### config.mk
export PLATFORM = asap7
export DESIGN_NAME = pipe_reg_chain
export DESIGN_NICKNAME = d
export VERILOG_FILES = /design/src/rtl/pipe_reg_chain.sv
export SDC_FILE = /design/constraint.sdc
export NUM_CORES = 1
export LEC_CHECK = 0
export BUFFER_PORTS_ARGS = -buffer_cell BUFx2_ASAP7_75t_R
export CAP_MARGIN = 20
export CORE_MARGIN = 2
export CORE_UTILIZATION = 35
export CORNER = TC
export CTS_CLUSTER_SIZE = 30
export DETAILED_ROUTE_END_ITERATION = 6
export MAX_ROUTING_LAYER = M5
export RECOVER_POWER = 100
export SLEW_MARGIN = 20
export SYNTH_ARGS = -nofsm -noshare
export SYNTH_HDL_FRONTEND = slang
export SYNTH_SLANG_ARGS = --single-unit
### constraint.sdc
# times in ps, capacitances in fF
create_clock -name clk -period 450 [get_ports clk]
set_input_delay 90 -clock clk [delete_from_list [all_inputs] [get_ports clk]]
set_output_delay 90 -clock clk [all_outputs]
set_load 2 [all_outputs]
### src/rtl/pipe_reg_chain.sv
// Chained E/M/W pipeline registers carrying payload plus tnew hazard metadata.
// Combinational youngest-match hazard detection and forwarding select.
module pipe_reg_chain #(
    parameter int DATA_W = 192,
    parameter int DEPTH  = 3,
    parameter int TNEW_W = 3,
    parameter int CNT_W  = 16
) (
    input  logic                     clk,
    input  logic                     reset,
    input  logic [DATA_W-1:0]        in_data,
    input  logic                     in_valid,
    input  logic                     in_rfwe,
    input  logic [4:0]               in_waddr,
    input  logic [TNEW_W-1:0]        in_tnew,
    input  logic                     flush,
    input  logic                     freeze,
    input  logic [4:0]               q_addr_a,
    input  logic [4:0]               q_addr_b,
    input  logic [TNEW_W-1:0]        q_tuse_a,
    input  logic [TNEW_W-1:0]        q_tuse_b,
    output logic [DEPTH*DATA_W-1:0]  st_data,
    output logic [DEPTH-1:0]         st_valid,
    output logic [DEPTH-1:0]         st_rfwe,
    output logic [DEPTH*5-1:0]       st_waddr,
    output logic [DEPTH*TNEW_W-1:0]  st_tnew,
    output logic                     stall_req,
    output logic [3:0]               fwd_sel_a,
    output logic [3:0]               fwd_sel_b,
    output logic [CNT_W-1:0]         bubble_cnt
);

    logic [DATA_W-1:0] data_q  [DEPTH];
    logic              valid_q [DEPTH];
    logic              rfwe_q  [DEPTH];
    logic [4:0]        waddr_q [DEPTH];
    logic [TNEW_W-1:0] tnew_q  [DEPTH];

    function automatic logic [TNEW_W-1:0] sat_dec(input logic [TNEW_W-1:0] t);
        return (t == '0) ? '0 : t - 1'b1;
    endfunction

    always_ff @(posedge clk or negedge reset) begin
        if (!reset) begin
            for (int k = 0; k < DEPTH; k++) begin
                data_q[k]  <= '0;
                valid_q[k] <= 1'b0;
                rfwe_q[k]  <= 1'b0;
                waddr_q[k] <= '0;
                tnew_q[k]  <= '0;
            end
        end else begin
            // flush takes stage 0 even while the rest of the chain is frozen
            if (flush) begin
                data_q[0]  <= '0;
                valid_q[0] <= 1'b0;
                rfwe_q[0]  <= 1'b0;
                waddr_q[0] <= '0;
                tnew_q[0]  <= '0;
            end else if (!freeze) begin
                data_q[0]  <= in_data;
                valid_q[0] <= in_valid;
                rfwe_q[0]  <= in_rfwe;
                waddr_q[0] <= in_waddr;
                tnew_q[0]  <= sat_dec(in_tnew);
            end
            if (!freeze) begin
                for (int k = 1; k < DEPTH; k++) begin
                    data_q[k]  <= data_q[k-1];
                    valid_q[k] <= valid_q[k-1];
                    rfwe_q[k]  <= rfwe_q[k-1];
                    waddr_q[k] <= waddr_q[k-1];
                    tnew_q[k]  <= sat_dec(tnew_q[k-1]);
                end
            end
        end
    end

    always_ff @(posedge clk or negedge reset) begin
        if (!reset) begin
            bubble_cnt <= '0;
        end else if (flush && in_valid && bubble_cnt != '1) begin
            bubble_cnt <= bubble_cnt + 1'b1;
        end
    end

    for (genvar k = 0; k < DEPTH; k++) begin : g_out
        assign st_data[k*DATA_W +: DATA_W]  = data_q[k];
        assign st_valid[k]                  = valid_q[k];
        assign st_rfwe[k]                   = rfwe_q[k];
        assign st_waddr[k*5 +: 5]           = waddr_q[k];
        assign st_tnew[k*TNEW_W +: TNEW_W]  = tnew_q[k];
    end

    logic              hit_a;
    logic              hit_b;
    logic [3:0]        idx_a;
    logic [3:0]        idx_b;
    logic [TNEW_W-1:0] tn_a;
    logic [TNEW_W-1:0] tn_b;

    // scan oldest to youngest so the youngest match is the last one written
    always_comb begin
        hit_a = 1'b0;
        hit_b = 1'b0;
        idx_a = 4'hF;
        idx_b = 4'hF;
        tn_a  = '0;
        tn_b  = '0;
        for (int k = DEPTH - 1; k >= 0; k--) begin
            if (valid_q[k] && rfwe_q[k] && waddr_q[k] != 5'd0) begin
                if (waddr_q[k] == q_addr_a) begin
                    hit_a = 1'b1;
                    idx_a = 4'(k);
                    tn_a  = tnew_q[k];
                end
                if (waddr_q[k] == q_addr_b) begin
                    hit_b = 1'b1;
                    idx_b = 4'(k);
                    tn_b  = tnew_q[k];
                end
            end
        end
    end

    assign stall_req = (hit_a && tn_a > q_tuse_a) || (hit_b && tn_b > q_tuse_b);
    assign fwd_sel_a = (hit_a && tn_a == '0) ? idx_a : 4'hF;
    assign fwd_sel_b = (hit_b && tn_b == '0) ? idx_b : 4'hF;

endmodule

# Yosys cells after proc, flatten, opt, wreduce, memory -nomap -nowiden
# Cells that the tools add are included.
# op_classes
add_sub_neg	4
n_lt_le_gt_ge	2
n_eq_ne	8
mux	51
n_reduce_logical	21
# op_table
cell	count
$mux W192	2
$mux W4	14
$mux W3	17
$eq A5 B5 Y1	6
$add A16 B1 Y16 const B	1
$mux W1	16
$ne A16 B16 Y1 const B	1
$logic_not A3 Y1	5
$reduce_bool A5 Y1	3
$logic_and A1 B1 Y1	12
$mux W5	2
$sub A3 B1 Y3 const B	3
$gt A3 B3 Y1	2
$ne A2 B2 Y1 const B	1
$logic_or A1 B1 Y1	1
# word_totals
register_bits	622
inputBits	222
out_inout_bits	631
wordCells	102

# Longest topological paths before layout
# Gate-level depths: netlist of run 1.
# logic_depth
ltp_word	10
ltp_mapped	8
depth_no_buf	7

# Worst setup path after synthesis of run 1
# OpenSTA, ideal clock, no wires.
# synth_timing
kind	input port to output port
startpoint	input q_addr_a[1]
endpoint	output fwd_sel_a[3]
t_arrival_ps	360.2
t_required_ps	360.0
setup_slack_ps	-0.2
stages	8
path_buffers	2
path_cell_list	XNOR2x2 > OR5x1 > BUFx2 > OA211x2 > AO221x1 > AO221x1 > AO21x1 > BUFx2
# synth_between
elab_chain_len	10
elab_cells_between_ends	24
cone_classes	eq/ne (3); mux (19); reduce/logical (2)
# synth_rtl
element	line	source
from (decl)	18	input logic [4:0] q_addr_a,
$eq A5 B5 Y1	112	if (waddr_q[k] == q_addr_a) begin
$mux W3	112	
$mux W3	111	if (valid_q[k] && rfwe_q[k] && waddr_q[k] != 5'd0) begin
$mux W3	112	
$mux W3	111	
$mux W3	112	
$mux W3	111	
$logic_not A3 Y1	127	assign fwd_sel_a = (hit_a && tn_a == '0) ? idx_a : 4'hF;
$logic_and A1 B1 Y1	127	
$mux W4 *	127	
to (decl)	28	output logic [3:0] fwd_sel_a,
# Mark *: on every way between the ends. The rest lies on a longest branch, timed or not.

# Worst setup path after layout of run 1
# layout_timing
startpoint	register waddr_q (netlist bit st_waddr[0])
endpoint	output fwd_sel_a[2]
# layout_between
elab_chain_len	6
elab_cells_between_ends	12
cone_classes	eq/ne (1); mux (7); reduce/logical (4)
# layout_rtl
element	line	source
from (decl)	36	logic [4:0] waddr_q [DEPTH];
from (signal, indexed assignment)	72	waddr_q[k] <= waddr_q[k-1];
$eq A5 B5 Y1 / $reduce_bool A5 Y1 (equally long branches)	112, 111	
$mux W3 / $logic_and A1 B1 Y1 (equally long branches)	112, 111	
$mux W3	111	
$logic_not A3 Y1	127	
$logic_and A1 B1 Y1	127	
$mux W4 *	127	
# Marked as above.

==> results of run 1 <==
-- flip-flops by register name, indices dropped and copies added (netlist names) --
register,count
st_waddr,15
st_data,576
st_tnew,9
st_valid,3
bubble_cnt,16
st_rfwe,3
-- cell usage after synthesis (all sizes together), types with 8 or more instances --
cell       number  area, sq um
XOR2            9         1.44
XNOR2          31         5.00
OA211          11         1.28
OA21          399         40.7
OR3            15         1.33
DFFASRHQN     622          236
INV           631         27.6
AO21          208         18.2
BUF           160         11.7
OR2             8        0.700
AND3           10        0.875
NOR2           11        0.962
NAND2         404         35.3
AND2          409         35.8
-- worst max-delay path by stage --
stage | startpoint | endpoint | slack (ps)
floorplan | q_addr_a[1] | fwd_sel_a[3] | 4
global placement | q_addr_b[2] | fwd_sel_b[1] | -7
detailed placement | q_addr_b[2] | fwd_sel_b[1] | -10
CTS | st_waddr[3]$_DFFE_PN0P_ | fwd_sel_a[2] | -84
global route | st_waddr[0]$_DFFE_PN0P_ | fwd_sel_b[1] | -93
finish | st_waddr[0]$_DFFE_PN0P_ | fwd_sel_a[2] | -79
-- through the flow --
step	power, uW	util	hold slack (ps)	setup slack (ps)
2_1_floorplan	2120	-	56.0	4.30
3_3_place_gp	2470	0.433	58.0	-6.50
3_5_place_dp	2470	0.433	58.5	-10.1
4_1_cts	3760	0.447	9.36	-83.7
5_1_grt	3850	0.445	13.8	-93.2
6_report	3730	0.445	23.2	-78.7
-- power by group through the flow --
stage | logic (uW) | registers [uW] | clock network (uW)
final | 920 | 1530 | 1290
after detailed placement | 921 | 1550 | 0
after global placement | 919 | 1550 | 0
after global routing | 969 | 1530 | 1350
after CTS | 928 | 1530 | 1310
after floorplan | 582 | 1540 | 0
-- what timing repair did --
item	in CTS	in global routing
endpoints found under the hold margin	10	3
setup buffers	8	1
resized for setup	18	1
gates cloned	0	0
pin swaps	12	8
endpoints found under the setup margin	9	9
hold buffers	1	1
-- worst max-delay path, stage by stage, from the launching register on --
cell,delay (ps)
DFFASRHQNx1,71
BUFx3,25
XNOR2x2,33
OR5x1,54
OR3x1,33
OA31x2,29
AO221x1,41
AO21x1,29
BUFx3,22
-- kinds of logic (layout without fill, tap and decap cells) --
| group | count (synthesis) | after routing | share of synthesized area |
|---|---|---|---|
| simple gates | 879 | 879 | 0.184 |
| buf+inv | 791 | 1633 | 0.0928 |
| compound gates | 642 | 642 | 0.151 |
| flops | 622 | 622 | 0.557 |
| xor+xnor | 40 | 40 | 0.0152 |
| other cells | 1 | 622 | 0.000103 |
-- final cells by class --
cell class,instances,area share
clock buffers,57,0.0272
clock inverters,9,0.00232
inverters,631,0.0518
multi-input cells,1561,0.278
flip-flops and latches,622,0.442
well taps,321,0.0175
tie cells,622,0.0510
repair buffers,936,0.130
-- layer usage --
metal  routed length [um]  vias to the layer above  track usage
M4                   1570                      671       0.0482
M2                   4410                    17100        0.205
M3                   6260                     1986        0.203
M5                   1010                        0       0.0445
M1                      -                    11200            -
M6                      0                        0            -
M7                      0                        -            -
==> tab_implementation.tex, run 1 <==
\begin{tabular}{lr}
\hline
Metric & Value \\
\hline
\multicolumn{2}{l}{\textbf{Timing}} \\
\quad Minimum clock period & 529 ps \\
\quad Setup ws final & -78.7 ps \\
\quad Measured slew at the worst slew-check pin & 508 ps \\
\quad Setup repair after global routing missed its margin & true \\
\quad Max Fclk & 1890 MHz \\
\quad Setup\_tns & -713 ps \\
\quad Setup violations, final & 18 \\
\quad Total count of max-transition violations in the final report & 731 \\
\quad Slew Limit Headroom & -0.587 \\
\quad Final hold violation count & 0 \\
\quad Period utilization & 1.17 \\
\quad Clock skew after layout & 9.67 ps \\
\multicolumn{2}{l}{\textbf{Route}} \\
\quad Number of nets with antenna violations after routing & 0 \\
\quad Post-detailed-route via-to-cell ratio & 6.50 \\
\quad Routed wirelength normalized by instance count & 2.78 um \\
\quad Sum of routed wire length over all layers & 13200 um \\
\quad Number of DRC violations after detailed routing & 0 \\
\quad First drt pass iteration count & 4 \\
\quad Number of DRC markers after the initial detailed-route iteration & 770 \\
\quad Routed via count & 30900 \\
\multicolumn{2}{l}{\textbf{Clocking}} \\
\quad CTS Root Buffer Type & BUFx8 \\
\quad Clock tree from TritonCTS & done \\
\quad Later-pin clock latency in the skew report & 99 ps \\
\quad Number of H-tree branching levels & 2 \\
\quad TritonCTS Sinks & 622 \\
\quad Clock transition at the register clock pins on the worst setup and hold paths after CTS & 20 ps \\
\quad CTS Buffer Depth & 3 \\
\quad CTS buffer count & 38 \\
\multicolumn{2}{l}{\textbf{Final layout}} \\
\quad Most used cells in the layout excluding fill and tap cells & BUFx2, INVx1, DFFASRHQNx1, TIEHIx1, AND2x2 \\
\quad Layout cell share with drive strength beyond 1 & 0.424 \\
\quad Antenna diodes & 0 \\
\quad \# fillers & 6384 \\
\quad Total non-filler cell area in the finished layout & 534 sq um \\
\quad Final Net Count & 4634 \\
\quad Commonest non-fill, non-tap cell in the layout & BUFx2 \\
\quad Layout area overhead & 26.1\% \\
\quad Area taken by multi-input logic gates & 148 sq um \\
\quad Layout Cells excl Fill & 4759 \\
\quad Flip-flop and latch area & 236 sq um \\
\multicolumn{2}{l}{\textbf{Power}} \\
\quad Share of total power in sequential cells & 0.408 \\
\quad Internal power of the cells & 2520 uW \\
\quad Portion of total power attributed to combinational logic & 0.246 \\
\quad Leakage power summed over all cells & 0.366 uW \\
\quad Psw & 1210 uW \\
\quad Power per cell area & 7000 nW/um\^{}2 \\
\quad Share of total power consumed by net switching & 0.324 \\
\quad Max VDD drop & 0.00293 V \\
\quad Clock group share of total power & 0.345 \\
\multicolumn{2}{l}{\textbf{Placement}} \\
\quad \# placed instances & 4681 \\
\quad Half-perimeter wire length of the detailed placement result & 10400 um \\
\quad Buffers added on ports & 852 \\
\quad Routability Congestion & 0.670 \\
\quad Dpl cell area & 518 sq um \\
\multicolumn{2}{l}{\textbf{Die}} \\
\quad Standard-cell rows & 128 \\
\quad Total I/O pin count & 853 \\
\quad Overall die area & 1500 sq um \\
\quad Initial standard-cell utilization of the core & 0.353 \\
\quad CORE AREA & 1200 sq um \\
\quad Die height & 38.8 um \\
\quad Overall die width & 38.8 um \\
\multicolumn{2}{l}{\textbf{Synthesis}} \\
\quad Area of the mapped netlist & 423 sq um \\
\quad Average cell area after synthesis & 0.142 sq um \\
\quad Count of state elements after synthesis & 622 \\
\quad Ys Warns & 1 \\
\quad Predominant post-synthesis flop cell & DFFASRHQNx1 \\
\quad Asr flop ratio synth & 1.00 \\
\quad Yosys cell types & 34 \\
\quad Share of synthesized area occupied by flip-flops and latches & 0.557 \\
\quad Synthesized netlist cell count & 2975 \\
\multicolumn{2}{l}{\textbf{Global routing}} \\
\quad Maximum number of pins on one net before global-route repair & 115 \\
\quad Wire length of the first global-routing pass & 18600 um \\
\quad Sum of overflow across all layers after global routing & 0 \\
\quad Vias in the first global route & 27100 \\
\quad Combined global-route utilization of all metal layers & 0.133 \\
\multicolumn{2}{l}{\textbf{Critical path}} \\
\quad Data required, critical path & 360 ps \\
\quad Crit. End Element & output pin \\
\quad Max FO, Critical Path & 4 \\
\quad Kind of start point of the critical path & flop \\
\quad Reg2Reg Capture Point & bubble\_cnt[10]\$\_DFFE\_PN0P\_ \\
\quad Launch point of the worst reg-to-reg path & bubble\_cnt[1]\$\_DFFE\_PN0P\_ \\
\quad Register-to-register setup slack & 71 ps \\
\quad Worst-case reg-to-reg path depth & 7 \\
\quad Worst EP arrival & 439 ps \\
\quad Critical path type & flop to output pin \\
\multicolumn{2}{l}{\textbf{Hold path}} \\
\quad Type of the worst min-delay path & input port to flop \\
\quad Worst min-delay path endpoint & st\_data[169]\$\_DFFE\_PN0P\_ \\
\quad Hold path startpoint & in\_data[169] \\
\quad Number of cells on the worst hold path & 3 \\
\multicolumn{2}{l}{\textbf{Status}} \\
\quad Outcome & finished with violations \\
\quad Failing checks & capacitance limit, slew limit, setup timing \\
\multicolumn{2}{l}{\textbf{Job}} \\
\quad Max-cap check violation count & 1 \\
\hline
\end{tabular}
Power figures use the tool's default switching activity.
==> inputs of run 2 (changes only) <==
- SETUP_SLACK_MARGIN: default -> 30.0
==> tab_implementation.tex, run 2 (synthesis gave the netlist of run 1 again) <==
\begin{tabular}{lr}
\hline
Metric & Value \\
\hline
\multicolumn{2}{l}{\textbf{Status}} \\
\quad Outcome & finished with violations (unchanged) \\
\quad Failing checks & slew limit, setup timing (was capacitance limit, slew limit, setup timing) \\
\multicolumn{2}{l}{\textbf{Clocking}} \\
\quad TritonCTS Sinks & 622 (unchanged) \\
\quad CTS Root Buffer Type & BUFx8 (unchanged) \\
\quad CTS Buffer Depth & 3 (unchanged) \\
\quad Clock tree from TritonCTS & done (unchanged) \\
\quad CTS buffer count & 37 (was 38) \\
\quad Later-pin clock latency in the skew report & 100 ps (was 99 ps) \\
\quad Clock transition at the register clock pins on the worst setup and hold paths after CTS & 19 ps (was 20 ps) \\
\quad Number of H-tree branching levels & 2 (unchanged) \\
\multicolumn{2}{l}{\textbf{Final layout}} \\
\quad Total non-filler cell area in the finished layout & 535 sq um (was 534 sq um) \\
\quad Final Net Count & 4648 (was 4634) \\
\quad Most used cells in the layout excluding fill and tap cells & BUFx2, INVx1, DFFASRHQNx1, TIEHIx1, AND2x2 (unchanged) \\
\quad Layout Cells excl Fill & 4776 (was 4759) \\
\quad Layout cell share with drive strength beyond 1 & 0.426 (was 0.424) \\
\quad Layout area overhead & 26.5\% (was 26.1\%) \\
\quad Flip-flop count of the largest register after layout & 576 (unchanged) \\
\quad Commonest non-fill, non-tap cell in the layout & BUFx2 (unchanged) \\
\quad Antenna diodes & 0 (unchanged) \\
\multicolumn{2}{l}{\textbf{Critical path}} \\
\quad Worst EP arrival & 443 ps (was 439 ps) \\
\quad Launch point of the worst reg-to-reg path & bubble\_cnt[1]\$\_DFFE\_PN0P\_ (unchanged) \\
\quad Worst-case reg-to-reg path depth & 7 (unchanged) \\
\quad Register-to-register setup slack & 67 ps (was 71 ps) \\
\quad Termination of the worst setup path & fwd\_sel\_a[2] (unchanged) \\
\quad Data required, critical path & 360 ps (about the same) \\
\quad Crit. End Element & output pin (unchanged) \\
\quad Max FO, Critical Path & 3 (was 4) \\
\quad Setup crit start & st\_waddr[3]\$\_DFFE\_PN0P\_ (was st\_waddr[0]\$\_DFFE\_PN0P\_) \\
\quad Kind of start point of the critical path & flop (unchanged) \\
\quad Reg2Reg Capture Point & bubble\_cnt[10]\$\_DFFE\_PN0P\_ (unchanged) \\
\quad Critical path type & flop to output pin (unchanged) \\
\multicolumn{2}{l}{\textbf{Power}} \\
\quad Max VDD drop & 0.00280 V (was 0.00293 V) \\
\quad Leakage power summed over all cells & 0.368 uW (was 0.366 uW) \\
\quad Portion of total power attributed to combinational logic & 0.244 (was 0.246) \\
\quad Share of total power in sequential cells & 0.406 (was 0.408) \\
\quad Psw & 1200 uW (was 1210 uW) \\
\quad Power consumption & 3760 uW (was 3730 uW) \\
\quad Internal power of the cells & 2560 uW (was 2520 uW) \\
\quad Power per cell area & 7020 nW/um\^{}2 (was 7000 nW/um\^{}2) \\
\quad Share of total power consumed by net switching & 0.319 (was 0.324) \\
\quad Clock group share of total power & 0.350 (was 0.345) \\
\multicolumn{2}{l}{\textbf{Timing}} \\
\quad Setup violations, final & 26 (was 18) \\
\quad WHS & 25.0 ps (was 23.2 ps) \\
\quad Total count of max-transition violations in the final report & 434 (was 731) \\
\quad Slew Limit Headroom & -0.530 (was -0.587) \\
\quad Setup repair after global routing missed its margin & true (unchanged) \\
\quad Minimum clock period & 533 ps (was 529 ps) \\
\quad Measured slew at the worst slew-check pin & 490 ps (was 508 ps) \\
\quad Setup ws final & -82.5 ps (was -78.7 ps) \\
\quad Final hold violation count & 0 (unchanged) \\
\quad Clock skew after layout & 9.77 ps (was 9.67 ps) \\
\quad Period utilization & 1.18 (was 1.17) \\
\quad Max Fclk & 1880 MHz (was 1890 MHz) \\
\multicolumn{2}{l}{\textbf{Route}} \\
\quad Number of DRC markers after the initial detailed-route iteration & 580 (was 770) \\
\quad Routed wirelength normalized by instance count & 2.68 um (was 2.78 um) \\
\quad Number of nets with antenna violations after routing & 0 (unchanged) \\
\quad Post-detailed-route via-to-cell ratio & 6.47 (was 6.50) \\
\quad Number of DRC violations after detailed routing & 0 (unchanged) \\
\quad Routed via count & 30900 (about the same) \\
\quad Sum of routed wire length over all layers & 12800 um (was 13200 um) \\
\quad First drt pass iteration count & 5 (was 4) \\
\multicolumn{2}{l}{\textbf{Global routing}} \\
\quad Combined global-route utilization of all metal layers & 0.129 (was 0.133) \\
\quad Maximum number of pins on one net before global-route repair & 99 (was 115) \\
\quad Vias in the first global route & 27100 (about the same) \\
\quad Sum of overflow across all layers after global routing & 0 (unchanged) \\
\quad Wire length of the first global-routing pass & 18200 um (was 18600 um) \\
\multicolumn{2}{l}{\textbf{Placement}} \\
\quad Buffers added on ports & 852 (unchanged) \\
\quad Dpl cell area & 519 sq um (was 518 sq um) \\
\quad \# placed instances & 4688 (was 4681) \\
\quad Routability Congestion & 0.652 (was 0.670) \\
\quad Worst setup slack after placement & -14.0 ps (was -10.1 ps) \\
\quad Half-perimeter wire length of the detailed placement result & 10100 um (was 10400 um) \\
\multicolumn{2}{l}{\textbf{Die}} \\
\quad Total I/O pin count & 853 (unchanged) \\
\quad Overall die width & 38.8 um (unchanged) \\
\quad Die height & 38.8 um (unchanged) \\
\quad Overall die area & 1500 sq um (unchanged) \\
\quad Initial standard-cell utilization of the core & 0.353 (unchanged) \\
\quad Standard-cell rows & 128 (unchanged) \\
\quad CORE AREA & 1200 sq um (unchanged) \\
\multicolumn{2}{l}{\textbf{Hold path}} \\
\quad Type of the worst min-delay path & input port to flop (unchanged) \\
\multicolumn{2}{l}{\textbf{Job}} \\
\quad Max-cap check violation count & 0 (was 1) \\
\hline
\end{tabular}
## run 2: cell types whose count changed in the layout (fill, tap and decap cells not counted)
cell	before	now
BUFx2	890	901
BUFx3	40	46
BUFx10	4	9
INVx3	1	5
BUFx6f	10	7
INVx5	2	0
INVx6	2	0
BUFx4	1	0
CKINVDCx5p33	0	1
CKINVDCx6p67	1	0
INVx8	2	1
OR3x1	12	13
OR3x2	3	2
## run 2: final cells by class
type | instances | area [sq um]
Clock buffer | 60 | 15.4
Clock inverter | 8 | 0.919
Fill cell | 6315 | 663
Inverter | 631 | 27.6
Multi-Input combinational cell | 1561 | 148
Sequential cell | 622 | 236
Tap cell | 321 | 9.36
Tie cell | 622 | 27.2
Timing Repair Buffer | 951 | 70.5
## run 2: critical path, cell delays in order, from the launching register on
cell and delay, ps:
DFFASRHQNx1 69, BUFx3 26, XNOR2x2 33, OR5x1 58
BUFx3 27, OR3x1 35, AO221x1 43, AO21x1 30
BUFx3 22
## run 2: how the worst min path moves through the flow
stage	start	end	slack (ps)	depth (start not counted)
floorplan	st_tnew[7]$_DFFE_PN0N_	st_tnew[7]$_DFFE_PN0N_	56	1
global placement	st_tnew[7]$_DFFE_PN0N_	st_tnew[7]$_DFFE_PN0N_	58	1
detailed placement	st_tnew[7]$_DFFE_PN0N_	st_tnew[7]$_DFFE_PN0N_	59	1
CTS	reset	st_data[465]$_DFFE_PN0N_	10	2
global route	in_data[104]	st_data[104]$_DFFE_PN0P_	13	3
finish	in_data[165]	st_data[165]$_DFFE_PN0P_	25	3
## run 2: per-layer routing
layer,vias to the layer above,wire (um),global-route usage,part of all wire
M2,17200,4400,0.207,0.34
M4,629,1430,0.0415,0.11
M1,11200,-,-,-
M5,0,882,0.0387,0.069
M3,1904,6100,0.199,0.48
M7,-,0,-,0
M6,0,0,-,0
## run 2: what timing repair did
action / CTS / global route
endpoints found under the hold margin: 7 / 2
gates cloned: 0 / 0
hold buffers: 1 / 1
pin swaps: 16 / 6
setup endpoints to repair: 9 / 9
gates resized for setup: 18 / 0
setup buffers: 18 / 0
## run 2: per-stage QoR
stage / TNS, ps / util
2_1_floorplan: 0 / -
3_3_place_gp: -69.2 / 0.433
3_5_place_dp: -88.2 / 0.433
4_1_cts: -730 / 0.449
5_1_grt: -1310 / 0.447
6_report: -861 / 0.447
## run 2: power groups by stage
stage,clock (uW),sequential (uW),combinational (uW)
2_1_floorplan,0,1540,582
3_3_place_gp,0,1550,916
3_5_place_dp,0,1550,917
4_1_cts,1330,1520,928
5_1_grt,1380,1530,967
6_report,1310,1520,917
